**src/rtl/reg_to_apb_pkg.sv**
```systemverilog
// rtl/reg_to_apb_pkg.sv - shared helpers for the REG_BUS to APB4 bridge
package reg_to_apb_pkg;

  localparam logic [2:0] PprotDefault = 3'b000;

  // A disabled timeout still needs a one-bit counter so the logic stays well-formed.
  function automatic int unsigned wait_cnt_width(input int unsigned timeout_cycles);
    int unsigned w;
    w = $clog2(timeout_cycles + 1);
    return (w < 1) ? 1 : w;
  endfunction

endpackage

```
**src/rtl/reg_bus.sv**
```systemverilog
// rtl/reg_bus.sv - register-bus request/response bundle
interface REG_BUS #(
  parameter int unsigned ADDR_WIDTH = 32,
  parameter int unsigned DATA_WIDTH = 32
) ();
  logic [ADDR_WIDTH-1:0]   addr;
  logic                    write;
  logic [DATA_WIDTH-1:0]   wdata;
  logic [DATA_WIDTH/8-1:0] wstrb;
  logic                    valid;
  logic [DATA_WIDTH-1:0]   rdata;
  logic                    error;
  logic                    ready;

  modport in  (input addr, write, wdata, wstrb, valid, output rdata, error, ready);
  modport out (output addr, write, wdata, wstrb, valid, input rdata, error, ready);
endinterface

```
**src/rtl/reg_to_apb.sv**
```systemverilog
// rtl/reg_to_apb.sv - REG_BUS responder to APB4 initiator bridge with wait-state timeout
module reg_to_apb
  import reg_to_apb_pkg::*;
#(
  parameter int unsigned DataWidth     = 32,
  parameter int unsigned AddrWidth     = 32,
  parameter int unsigned TimeoutCycles = 0
) (
  input  logic                   clk_i,
  input  logic                   rst_i,
  REG_BUS.in                     reg_i,
  output logic [AddrWidth-1:0]   paddr_o,
  output logic                   psel_o,
  output logic                   penable_o,
  output logic                   pwrite_o,
  output logic [DataWidth-1:0]   pwdata_o,
  output logic [DataWidth/8-1:0] pstrb_o,
  output logic [2:0]             pprot_o,
  input  logic [DataWidth-1:0]   prdata_i,
  input  logic                   pready_i,
  input  logic                   pslverr_i
);

  localparam int unsigned StrbWidth = DataWidth / 8;
  localparam int unsigned CntWidth  = wait_cnt_width(TimeoutCycles);
  localparam logic [CntWidth-1:0] CntLast =
    (TimeoutCycles == 0) ? '0 : CntWidth'(TimeoutCycles - 1);
  localparam logic [CntWidth-1:0] CntSat = '1;

  localparam logic [1:0] StIdle   = 2'd0;
  localparam logic [1:0] StSetup  = 2'd1;
  localparam logic [1:0] StAccess = 2'd2;
  localparam logic [1:0] StResp   = 2'd3;

  logic [1:0]           state_q, state_d;
  logic [AddrWidth-1:0] addr_q, addr_d;
  logic                 write_q, write_d;
  logic [DataWidth-1:0] wdata_q, wdata_d;
  logic [StrbWidth-1:0] wstrb_q, wstrb_d;
  logic [DataWidth-1:0] rdata_q, rdata_d;
  logic                 error_q, error_d;
  logic [CntWidth-1:0]  cnt_q, cnt_d;

  always_comb begin
    state_d = state_q;
    addr_d  = addr_q;
    write_d = write_q;
    wdata_d = wdata_q;
    wstrb_d = wstrb_q;
    rdata_d = rdata_q;
    error_d = error_q;
    cnt_d   = cnt_q;
    case (state_q)
      StIdle: begin
        if (reg_i.valid) begin
          addr_d  = reg_i.addr;
          write_d = reg_i.write;
          wdata_d = reg_i.wdata;
          wstrb_d = reg_i.wstrb;
          state_d = StSetup;
        end
      end
      StSetup: begin
        cnt_d   = '0;
        state_d = StAccess;
      end
      StAccess: begin
        // A completion arriving in the last allowed cycle beats the timeout.
        if (pready_i) begin
          rdata_d = write_q ? '0 : prdata_i;
          error_d = pslverr_i;
          state_d = StResp;
        end else if ((TimeoutCycles != 0) && (cnt_q == CntLast)) begin
          rdata_d = '0;
          error_d = 1'b1;
          state_d = StResp;
        end else if (cnt_q != CntSat) begin
          cnt_d = cnt_q + CntWidth'(1);
        end
      end
      StResp: begin
        state_d = StIdle;
      end
      default: begin
        state_d = StIdle;
      end
    endcase
  end

  always_ff @(posedge clk_i) begin
    if (rst_i) begin
      state_q <= StIdle;
      addr_q  <= '0;
      write_q <= 1'b0;
      wdata_q <= '0;
      wstrb_q <= '0;
      rdata_q <= '0;
      error_q <= 1'b0;
      cnt_q   <= '0;
    end else begin
      state_q <= state_d;
      addr_q  <= addr_d;
      write_q <= write_d;
      wdata_q <= wdata_d;
      wstrb_q <= wstrb_d;
      rdata_q <= rdata_d;
      error_q <= error_d;
      cnt_q   <= cnt_d;
    end
  end

  // APB request fields come only from the capture registers so they hold through ACCESS.
  assign paddr_o   = addr_q;
  assign pwrite_o  = write_q;
  assign pwdata_o  = wdata_q;
  assign pstrb_o   = write_q ? wstrb_q : '0;
  assign pprot_o   = PprotDefault;
  assign psel_o    = (state_q == StSetup) || (state_q == StAccess);
  assign penable_o = (state_q == StAccess);

  assign reg_i.ready = (state_q == StResp);
  assign reg_i.rdata = rdata_q;
  assign reg_i.error = error_q;

endmodule

```
**src/flat_wrapper.sv**
```systemverilog
// flat-port wrapper written by rule: the top's interface ports become plain ports
module reg_to_apb_flat import reg_to_apb_pkg::*;
#(
  parameter int unsigned DataWidth     = 32,
  parameter int unsigned AddrWidth     = 32,
  parameter int unsigned TimeoutCycles = 0
)
  (clk_i, rst_i, paddr_o, psel_o, penable_o, pwrite_o, pwdata_o, pstrb_o, pprot_o, prdata_i, pready_i, pslverr_i, reg_i_addr, reg_i_write, reg_i_wdata, reg_i_wstrb, reg_i_valid, reg_i_rdata, reg_i_error, reg_i_ready);
  REG_BUS #(.ADDR_WIDTH(32), .DATA_WIDTH(32)) reg_i_i ();
  input  logic clk_i;
  input  logic rst_i;
  output logic [AddrWidth-1:0] paddr_o;
  output logic psel_o;
  output logic penable_o;
  output logic pwrite_o;
  output logic [DataWidth-1:0] pwdata_o;
  output logic [DataWidth/8-1:0] pstrb_o;
  output logic [2:0] pprot_o;
  input  logic [DataWidth-1:0] prdata_i;
  input  logic pready_i;
  input  logic pslverr_i;
  input wire logic [$bits(reg_i_i.addr)-1:0] reg_i_addr;
  input wire logic [$bits(reg_i_i.write)-1:0] reg_i_write;
  input wire logic [$bits(reg_i_i.wdata)-1:0] reg_i_wdata;
  input wire logic [$bits(reg_i_i.wstrb)-1:0] reg_i_wstrb;
  input wire logic [$bits(reg_i_i.valid)-1:0] reg_i_valid;
  output wire logic [$bits(reg_i_i.rdata)-1:0] reg_i_rdata;
  output wire logic [$bits(reg_i_i.error)-1:0] reg_i_error;
  output wire logic [$bits(reg_i_i.ready)-1:0] reg_i_ready;
  assign reg_i_i.addr = reg_i_addr;
  assign reg_i_i.write = reg_i_write;
  assign reg_i_i.wdata = reg_i_wdata;
  assign reg_i_i.wstrb = reg_i_wstrb;
  assign reg_i_i.valid = reg_i_valid;
  assign reg_i_rdata = reg_i_i.rdata;
  assign reg_i_error = reg_i_i.error;
  assign reg_i_ready = reg_i_i.ready;
  reg_to_apb #(.DataWidth(DataWidth), .AddrWidth(AddrWidth), .TimeoutCycles(TimeoutCycles)) u_core (.clk_i(clk_i), .rst_i(rst_i), .reg_i(reg_i_i), .paddr_o(paddr_o), .psel_o(psel_o), .penable_o(penable_o), .pwrite_o(pwrite_o), .pwdata_o(pwdata_o), .pstrb_o(pstrb_o), .pprot_o(pprot_o), .prdata_i(prdata_i), .pready_i(pready_i), .pslverr_i(pslverr_i));
endmodule
```
**config.mk**
```make
export PLATFORM = ihp-sg13g2
export DESIGN_NAME = reg_to_apb_flat
export DESIGN_NICKNAME = d
export VERILOG_FILES = /design/src/rtl/reg_to_apb_pkg.sv /design/src/rtl/reg_bus.sv /design/src/rtl/reg_to_apb.sv /design/src/flat_wrapper.sv
export SDC_FILE = /design/constraint.sdc
export NUM_CORES = 1
export LEC_CHECK = 0
export ABC_CLOCK_PERIOD_IN_PS = 2700
export BUFFER_PORTS_ARGS = -buffer_cell sg13g2_buf_4
export CAP_MARGIN = 10
export CORE_ASPECT_RATIO = 0.75
export CORE_MARGIN = 20
export CORE_UTILIZATION = 44
export CTS_CLUSTER_DIAMETER = 50
export CTS_CLUSTER_SIZE = 4
export DETAILED_ROUTE_END_ITERATION = 8
export PLACE_DENSITY = 0.83
export SETUP_SLACK_MARGIN = 0.2
export SYNTH_ARGS = -nofsm -noshare
export SYNTH_HDL_FRONTEND = slang
export SYNTH_SLANG_ARGS = --single-unit
```
**constraint.sdc**
```tcl
create_clock -name clk_i -period 2.7 [get_ports clk_i]
set_input_delay 0.135 -clock clk_i [delete_from_list [all_inputs] [get_ports clk_i]]
set_output_delay 0.135 -clock clk_i [all_outputs]
set_load 0.1 [all_outputs]
```
==> results of run 1 <==
sequential cells by signal, summed over array words and instances, names as in the netlist:
name	count
u_core.reg_i.rdata	32
u_core.state_q	2
u_core.wstrb_q	4
u_core.paddr_o	32
u_core.reg_i.error	1
u_core.pwdata_o	32
u_core.pwrite_o	1
cell families (layout without fill, tap and decap cells):
family / count (synthesis) / in the layout
AOI/OAI and AO/OA: 33 / 33
and+or+nand+nor: 214 / 214
xor gates and xnor gates: 1 / 1
DFF: 104 / 104
buffers and inverters: 48 / 292
other: 2 / 107
muxes: 70 / 70
routing by layer:
layer / up-vias / wire length (µm)
Metal1: 2239 / -
Metal2: 1858 / 10950
Metal3: 34 / 11040
Metal4: 0 / 211
Metal5: - / 0
critical path: stages, from the launching register on:
cell,delay [ns]
dfrbpq_1,0.23
nor3_2,0.20
buf_1,0.21
buf_2,0.19
buf_1,0.23
mux2_2,0.22
power groups by stage:
| stage | Combinational [mW] | Sequential [mW] | Clock [mW] |
|---|---|---|---|
| floorplan | 0.360 | 2.60 | 0 |
| global placement | 0.878 | 2.28 | 0 |
| finish | 0.892 | 2.27 | 1.34 |
| global route | 0.930 | 2.28 | 1.41 |
| detailed placement | 0.889 | 2.29 | 0 |
| CTS | 0.893 | 2.27 | 1.37 |
synth_stat cells:
library cell    n  area, µm²
tielo           1      7.258
mux2_1         61       1107
a21oi_1        33      299.4
nand2_1        32      232.2
buf_4           5      72.58
buf_8           7      165.1
nor3_1          1      9.072
inv_1           2      10.89
nor3_2          1      16.33
tiehi           1      7.258
mux2_2          9      179.6
buf_16          6      272.2
buf_2           8      72.58
and2_1          5      45.36
buf_1          20      145.2
nand4_1        32      348.4
nor2b_1       140       1270
nand3b_1        1      12.70
dfrbpq_1      104       5095
xor2_1          1      14.52
nor2_1          1      7.258
nor2b_2         1      12.70
final timing paths:
kind                            cells past startpoint                    from  slack, ns                endpoint
worst max-delay path                                5       u_core.state_q[1]       1.29         u_core.pwrite_o
worst min-delay path                                3            prdata_i[10]       0.03  u_core.reg_i.rdata[10]
worst max register to register                      5       u_core.state_q[1]       1.29         u_core.pwrite_o
worst min register to register                      2  u_core.reg_i.rdata[11]       0.30  u_core.reg_i.rdata[11]
layout make-up:
class,instances,share of cell area (%)
multi-input combinational,318,25.98
timing repair buffer,265,25.23
clock buffer,17,5.477
tie,107,5.676
sequential,104,37.24
inverter,2,0.07958
clock inverter,8,0.3183
metrics by stage:
stage / utilization (%) / power, mW
detailed placement: 63.24 / 3.175
finish: 67.13 / 4.500
floorplan: - / 2.961
global route: 67.13 / 4.616
CTS: 67.13 / 4.527
global placement: 63.24 / 3.160
==> impl_metrics.yaml, run 1 <==
global_route:
  grt_usage_pct: 8.404
  grt-ovfl-total: 0
  grt_use_metal3_pct: 15.14
  antenna_found_initial: 0
  grt_max_degree: 17
  use_metal4_pct: 0
  grt_pass1_vias: 4584
  grt-busiest-layer: "Metal2"
  globalRoutemetal2Util_pct: 18.73
  grt_pass1_wl_um: 32710
synthesis:
  synth_compound_area_share_pct: 3.184
  syn_inst: 472
  syn_area_um2: 9402
  synth_mux_area_share_pct: 13.68
  ys_ff_latch: 104
  synth-simple-area-share_pct: 20.78
  yosysSeqAreaShare_pct: 54.19
  synth.distinct_cells: 22
  synth_comb_area_leader: "simple AND/OR/NAND/NOR gates"
  synthXorXnorAreaFrac_pct: 0.1544
  synth.avg_cell_area_um2: 19.92
  yosys_warnings: 1
detailed_routing:
  wl_per_cell_um: 27.05
  wl_um: 22210
  antenna_left: 0
  drc: 0
  drt-vias-per-instance: 5.032
  vias: 4131
  drt_iter0_drc: 173
  dr.pass1.iters: 4
cts:
  clockBufferDepth: 2
  cts-root-buf: "buf_8"
  htree_levels: 4
  postCtsSetupBuffers: 0
  clk_pin_slew_ns: 0.03
  insertion_delay_ns: 0.30
  cts_buffers: 17
  cts_tree: "built"
  postCtsHoldBufs: 0
  cts_sinks: 104
  cts_resized: 0
timing:
  slew_viol_final: 0
  finalCritPeriodShare_pct: 52.12
  setup_viol: 0
  slew_headroom_pct: 90.34
  timing.setup.tns_ns: 0
  rsz0062_at_grt: "no"
  fin_skew_ns: 0.003899
  whs_ns: 0.02548
  layout_setup_ws_ns: 1.293
  drv_fanout: 1
  max_freq_mhz: 710.6
  fin_crit_ns: 1.407
  hold_violations: 0
  worstMarginPinSlew_ns: 0.2423
power:
  intPower_mw: 3.459
  swShare_pct: 23.12
  netSwitchingPower_mw: 1.040
  p_seq_share_pct: 50.4
  clockPowerShare_pct: 29.8
  power_density_nw_per_um2: 328.9
  vdd_drop_max_mv: 8.821
  comb_power_share_pct: 19.8
  leakage_nw: 537.7
run:
  drv_cap: 0
final_layout:
  layout_commonest_cell: "buf_4"
  most-common-layout-cells: "buf_4, nor2b_1, dfrbpq_1, tiehi, mux2_1"
  diodes: 0
  fin_cells: 821
  multi_input_area_um2: 3554
  nets: 921
  drive_gt1_share_pct: 29.23
  syn2layout_area_growth_pct: 45.50
  fill_cells: 950
  fin_area_um2: 13680
  ff_latch_area_um2: 5095
placement:
  io_buffers: 210
  place_area_um2: 12890
  dpl_worst_slack_ns: 1.266
  hpwl_um: 18610
  placed_cells: 796
  place_congestion: 0.5950
setup_path:
  crit_type: "flop to flop"
  cp-end-kind: "flop"
  cp_data_required_time_ns: 2.88
  start_kind: "flop"
  worstPathMaxFanout: 8
  critPathArrivalTime_ns: 1.58
die:
  rows: 32
  die_w_um: 208.8
  die_area_um2: 34780
  fp.dieH_um: 166.6
  start_util_pct: 46.14
  tap_cells: 0
  io_pins: 214
  fp.coreArea_um2: 20380
status:
  violations: "fanout limit"
  run_status: "finished, violations left"
hold_path:
  hp-class: "primary input to flop"
(Power assumes the default switching activity.)
==> run 2, diff against run 1 <==
--- a/config.mk
+++ b/config.mk
@@ -5,7 +5,8 @@
 export SDC_FILE = /design/constraint.sdc
 export NUM_CORES = 1
 export LEC_CHECK = 0
-export ABC_CLOCK_PERIOD_IN_PS = 2700
+export ABC_AREA = 1
+export ABC_CLOCK_PERIOD_IN_PS = 1400
 export BUFFER_PORTS_ARGS = -buffer_cell sg13g2_buf_4
 export CAP_MARGIN = 10
 export CORE_ASPECT_RATIO = 0.75
@@ -14,7 +15,7 @@
 export CTS_CLUSTER_DIAMETER = 50
 export CTS_CLUSTER_SIZE = 4
 export DETAILED_ROUTE_END_ITERATION = 8
-export PLACE_DENSITY = 0.83
+export PLACE_DENSITY = 0.81
 export SETUP_SLACK_MARGIN = 0.2
 export SYNTH_ARGS = -nofsm -noshare
 export SYNTH_HDL_FRONTEND = slang
==> constraint.sdc (replaced) <==
create_clock -name clk_i -period 1.4 [get_ports clk_i]
set_input_delay 0.07 -clock clk_i [delete_from_list [all_inputs] [get_ports clk_i]]
set_output_delay 0.07 -clock clk_i [all_outputs]
set_load 0.1 [all_outputs]
==> run 2 against run 1 <==
Compared with the run above: the run still ends with fanout limit unresolved; global-route usage about the same; utilization decreased by 4.4 points; total power increased by 110%; worst setup slack got worse by 1.0 ns; flip-flop and latch count unchanged; clock power increased by 94%; first-iteration DRC count increased by 27%; combinational power increased to 2.7 times the previous value; non-clock buffer count increased by 26; sequential power increased by 99%; via count increased by 22%; critical path depth decreased by 1; highest routed layer unchanged.
==> impl_metrics.yaml, run 2 <==
synthesis:
  synth.avg_cell_area_um2: 14.66
  synth_most_common_cell: "nor2_1"
  ys_ff_latch: 104
  yosysSeqAreaShare_pct: 47.62
  synth_common_cells: "nor2_1, nand2_1, inv_1"
  yosys_warnings: 1
  syn_area_um2: 10700
  synth_top_area_cell: "dfrbpq_1"
  synth_top_area_share_pct: 47.62
  syn_inst: 730
  synth-main-ff-cell: "dfrbpq_1"
  synth_top_cells_by_area: "dfrbpq_1, nand3_1, nor2_1"
  synth.distinct_cells: 22
timing:
  layout_setup_ws_ns: 0.2933
  slew_headroom_pct: 88.51
  rsz0062_at_grt: "no"
  fin_crit_ns: 1.107
  worstMarginPinSlew_ns: 0.2882
  setup_viol: 0
  fin_skew_ns: 0.005127
  drv_fanout: 1
  timing.setup.tns_ns: 0
  slew_viol_final: 0
  max_freq_mhz: 903.6
  hold_violations: 0
  whs_ns: 0.02567
  finalCritPeriodShare_pct: 79.05
final_layout:
  fill_cells: 1236
  multi_input_area_um2: 3859
  most-common-layout-cells: "buf_4, nor2_1, inv_1, nand2_1"
  nets: 1195
  layout_commonest_cell: "buf_4"
  fin_util_pct: 62.73
  drive_gt1_share_pct: 29.95
  fin_cells: 1095
  diodes: 0
  syn2layout_area_growth_pct: 39.24
  fin_area_um2: 14900
  ff_latch_area_um2: 5095
detailed_routing:
  wl_um: 24160
  dr.pass1.iters: 4
  drt-vias-per-instance: 4.596
  drt_iter0_drc: 220
  vias: 5033
  drc: 0
  antenna_left: 0
  wl_per_cell_um: 22.06
hold_path:
  hp-class: "primary input to flop"
  min_delay_path_depth: 3
  hp-start: "pready_i"
  worst_hold_path.endpoint: "u_core.state_q[0]"
die:
  fp.coreArea_um2: 23750
  fp.dieH_um: 175.0
  start_util_pct: 45.05
  die_area_um2: 38520
  tap_cells: 0
  rows: 35
  die_w_um: 220.1
  io_pins: 214
setup_path:
  reg2reg_slack_ns: 0.31
  rr_worst_depth: 7
  critPathArrivalTime_ns: 1.04
  cp_data_required_time_ns: 1.33
  crit_type: "flop to output port"
  worstPathMaxFanout: 8
  r2r_end: "u_core.reg_i.rdata[13]"
  start_kind: "flop"
  timing.rr.start: "u_core.state_q[1]"
  cp-end-kind: "output port"
placement:
  place_congestion: 0.5808
  hpwl_um: 20190
  dpl_worst_slack_ns: 0.3211
  place_area_um2: 14040
  io_buffers: 210
  placed_cells: 1066
status:
  run_status: "finished, violations left"
  violations: "fanout limit"
cts:
  cts-root-buf: "buf_8"
  cts_buffers: 17
  htree_levels: 4
  clockBufferDepth: 2
  clk_pin_slew_ns: 0.03
  insertion_delay_ns: 0.30
  cts_tree: "built"
  cts_sinks: 104
power:
  leakage_nw: 673.3
  vdd_drop_max_mv: 26.54
  p_total_mw: 9.496
  power_density_nw_per_um2: 637.4
global_route:
  antenna_found_initial: 0
  grt_max_degree: 17
  grt_usage_pct: 8.427
  grt-ovfl-total: 0
  grt_pass1_vias: 5411
  grt_pass1_wl_um: 36790
run:
  drv_cap: 0
==> run 2: cell types whose count changed after synthesis, sizes merged, moves of 70 or more <==
cell | before | now
nand2 | 32 | 172
nor2 | 1 | 142
nor2b | 141 | 33
mux2 | 70 | 0
inv | 2 | 114
nand3 | 0 | 103
==> run 2: cell families (layout without fill, tap and decap cells) <==
family                    Yosys count  count (layout)  share of synthesized area (%)
and+or+nand+nor                   451             451                          35.76
buffers and inverters             170             430                          16.18
DFF                               104             104                          47.62
other                               2             107                         0.1357
AOI/OAI and AO/OA                   2               2                         0.1696
xor gates and xnor gates            1               1                         0.1357
==> run 2: worst max-delay path: stages, from the launching register on <==
cell and delay [ns]:
dfrbpq_1 0.26, inv_2 0.07, nor2_2 0.12, buf_2 0.16
buf_8 0.13
==> run 2: where the power goes <==
part | switching (mW) | internal [mW] | total (mW)
logic | 1.64 | 0.739 | 2.38
registers | 0.119 | 4.40 | 4.52
clock network | 0.872 | 1.73 | 2.60
==> run 2: how the worst max path moves through the flow <==
stage	end	slack [ns]	cells after the start	from
after global routing	u_core.reg_i.rdata[4]	0.21	6	u_core.state_q[1]
after detailed placement	u_core.pwrite_o	0.32	5	u_core.state_q[0]
final	penable_o	0.29	4	u_core.state_q[1]
after CTS	penable_o	0.24	4	u_core.state_q[1]
after floorplan	u_core.reg_i.rdata[18]	0.30	6	u_core.pwrite_o
after global placement	u_core.reg_i.rdata[10]	0.35	5	u_core.state_q[1]
==> run 2: final cells by class <==
cell class                 instances  share of cell area [%]
sequential                       104                   34.20
multi-input combinational        454                   25.90
timing repair buffer             291                   25.12
tie                              107                   5.213
clock buffer                      17                   5.030
inverter                         114                   4.238
clock inverter                     8                  0.2923
==> run 2: layer usage <==
layer / GRT usage [%] / wire [µm] / share of wire (%)
Metal5: 0 / 0 / 0
Metal3: 14.93 / 11750 / 49
Metal2: 19.16 / 12180 / 50
Metal4: 0.02298 / 229 / 0.95
==> run 2: what timing repair did <==
| item | CTS | global route |
|---|---|---|
| hold buffers | 2 | 0 |
| setup buffers | 2 | 0 |
| resized for setup | 1 | 2 |
| setup endpoints to repair | 1 | 2 |
| endpoints found under the hold margin | 2 | 0 |
| pin swaps | 1 | 0 |
==> run 3, diff against run 2 <==
--- a/config.mk
+++ b/config.mk
@@ -5,8 +5,8 @@
 export SDC_FILE = /design/constraint.sdc
 export NUM_CORES = 1
 export LEC_CHECK = 0
-export ABC_AREA = 1
-export ABC_CLOCK_PERIOD_IN_PS = 1400
+export ABC_AREA = 0
+export ABC_CLOCK_PERIOD_IN_PS = 1000
 export BUFFER_PORTS_ARGS = -buffer_cell sg13g2_buf_4
 export CAP_MARGIN = 10
 export CORE_ASPECT_RATIO = 0.75
@@ -15,7 +15,7 @@
 export CTS_CLUSTER_DIAMETER = 50
 export CTS_CLUSTER_SIZE = 4
 export DETAILED_ROUTE_END_ITERATION = 8
-export PLACE_DENSITY = 0.81
+export PLACE_DENSITY = 0.86
 export SETUP_SLACK_MARGIN = 0.2
 export SYNTH_ARGS = -nofsm -noshare
 export SYNTH_HDL_FRONTEND = slang
==> constraint.sdc (replaced) <==
create_clock -name clk_i -period 1 [get_ports clk_i]
set_input_delay 0.05 -clock clk_i [delete_from_list [all_inputs] [get_ports clk_i]]
set_output_delay 0.05 -clock clk_i [all_outputs]
set_load 0.1 [all_outputs]
==> run 3 against run 2 <==
Compared with the run above: the run ends with fanout limit, setup timing unresolved; die area decreased by 9.7%; critical path type is now flop to flop; total power up 37%; critical path depth is 2 higher; register-to-register slack lost 0.37 ns; global-route usage up 1.8 points; largest cell class is now non-clock buffers; sequential share of layout area down 2.5 points.
==> impl_metrics.yaml, run 3 (synthesized netlist as in run 1, its figures left out) <==
die:
  tap_cells: 0
  fp.coreArea_um2: 20380
  io_pins: 214
  die_area_um2: 34780
  rows: 32
  start_util_pct: 46.14
  fp.dieH_um: 166.6
  die_w_um: 208.8
cts:
  cts-root-buf: "buf_8"
  cts_buffers: 17
  cts_sinks: 104
  insertion_delay_ns: 0.30
  clk_pin_slew_ns: 0.03
  htree_levels: 4
  cts_tree: "built"
  clockBufferDepth: 2
placement:
  place_congestion: 0.5785
  hpwl_um: 19010
  io_buffers: 210
setup_path:
  cp-end-kind: "flop"
  max_stage_delay_ns: 0.21
  crit_type: "flop to flop"
  critical_path_buf_inv_count: 3
  cp_data_required_time_ns: 1.17
  cp_top_family: "buffers and inverters"
  crit_chain: "buf_2 -> nand3b_1 -> buf_2 -> buf_4 -> mux2_1 -> nor2b_1"
  start_kind: "flop"
  slowest_stage: "dfrbpq_2"
  cpMostUsedCell: "buf_2"
  critPathArrivalTime_ns: 1.23
  worstPathMaxFanout: 4
final_layout:
  nets: 1021
  syn2layout_area_growth_pct: 71.23
  drive_gt1_share_pct: 33.01
  diodes: 0
  fin_util_pct: 79.00
  layout_commonest_cell: "buf_4"
  most-common-layout-cells: "buf_4, nor2b_1, tiehi, dfrbpq_1, dlygate4sd3_1"
detailed_routing:
  wl_um: 29540
  antenna_left: 0
  drt_iter0_drc: 294
  vias: 5042
  dr.pass1.iters: 4
  wl_per_cell_um: 32.07
  drt-vias-per-instance: 5.474
  drc: 0
global_route:
  grt-ovfl-total: 0
  grt_max_degree: 17
  grt_pass1_vias: 5024
  antenna_found_initial: 0
  grt_usage_pct: 10.20
  grt_pass1_wl_um: 39340
timing:
  fin_crit_ns: 1.060
  rsz0062_at_grt: "yes"
  fin_skew_ns: 0.01279
  slew_headroom_pct: 90.24
  finalCritPeriodShare_pct: 106.0
  setup_viol: 7
  timing.setup.tns_ns: -0.1100
  whs_ns: 0.01244
  drv_fanout: 1
  hold_violations: 0
  slew_viol_final: 0
  max_freq_mhz: 943.8
  layout_setup_ws_ns: -0.05953
  worstMarginPinSlew_ns: 0.2447
status:
  violations: "fanout limit, setup timing"
  run_status: "finished, violations left"
hold_path:
  hp-class: "primary input to flop"
power:
  p_total_mw: 13.00
  vdd_drop_max_mv: 8.185
  leakage_nw: 465.2
  power_density_nw_per_um2: 807.7
run:
  drv_cap: 0
-- run 3: cell types whose count changed in the layout (fill, tap and decap cells not counted), moves of 15 or more --
| cell | change |
|---|---|
| buf_16 | +15 |
| a21oi_1 | +24 |
| buf_1 | -26 |
| dlygate4sd3_1 | +64 |
| nand2_1 | -86 |
| mux2_1 | +61 |
| nand4_1 | +32 |
| nand3_1 | -103 |
| buf_8 | +27 |
| nor2_2 | -22 |
| nor2b_1 | +111 |
| inv_1 | -109 |
| nand2_2 | -54 |
| nor2_1 | -119 |
-- run 3: metrics by stage --
stage,cell area (µm²),instances,setup slack (ns)
2_1_floorplan,10280,577,-0.2690
3_3_place_gp,13250,809,0.04589
3_5_place_dp,13250,809,-0.01939
4_1_cts,15530,900,0.03022
5_1_grt,16100,921,-0.06822
6_report,16100,921,-0.05953
-- run 3: power breakdown --
part	switching [mW]	total [mW]	internal [mW]
registers	0.124	6.13	6.01
logic	1.67	3.15	1.48
clock network	1.30	3.72	2.42
total	3.10	13.0	9.90
-- run 3: worst min-delay path, cell delays in order --
cell     delay [ns]
buf_4          0.06
nor2b_1        0.07
mux2_1         0.11
-- run 3: layout make-up --
cell class | count | area (µm²)
clock buffer | 17 | 749.3
multi-input combinational | 318 | 3607
tie | 107 | 776.6
clock inverter | 8 | 43.55
sequential | 104 | 5102
fill | 716 | 4280
inverter | 2 | 12.70
timing repair buffer | 365 | 5808
-- run 3: path summary, 6_finish.rpt --
kind,start,end,slack [ns],cells past startpoint
min,reg_i_addr[21],u_core.paddr_o[21],0.01,3
max reg2reg,u_core.state_q[0],u_core.reg_i.error,-0.06,6
min reg2reg,u_core.reg_i.rdata[31],u_core.reg_i.rdata[31],0.30,2
max,u_core.state_q[0],u_core.reg_i.error,-0.06,6
-- run 3: repair_timing --
item | in CTS | in global routing
hold buffers | 53 | 13
setup buffers | 13 | 8
pin swaps | 13 | 5
gates resized for setup | 53 | 33
endpoints found under the hold margin | 53 | 13
endpoints found under the setup margin | 104 | 113
-- run 3: routing by layer --
metal   wire length (µm)  global-route usage (%)
Metal4              1556                  0.3252
Metal5                20                       0
Metal3             11690                   14.93
Metal2             16270                   26.68
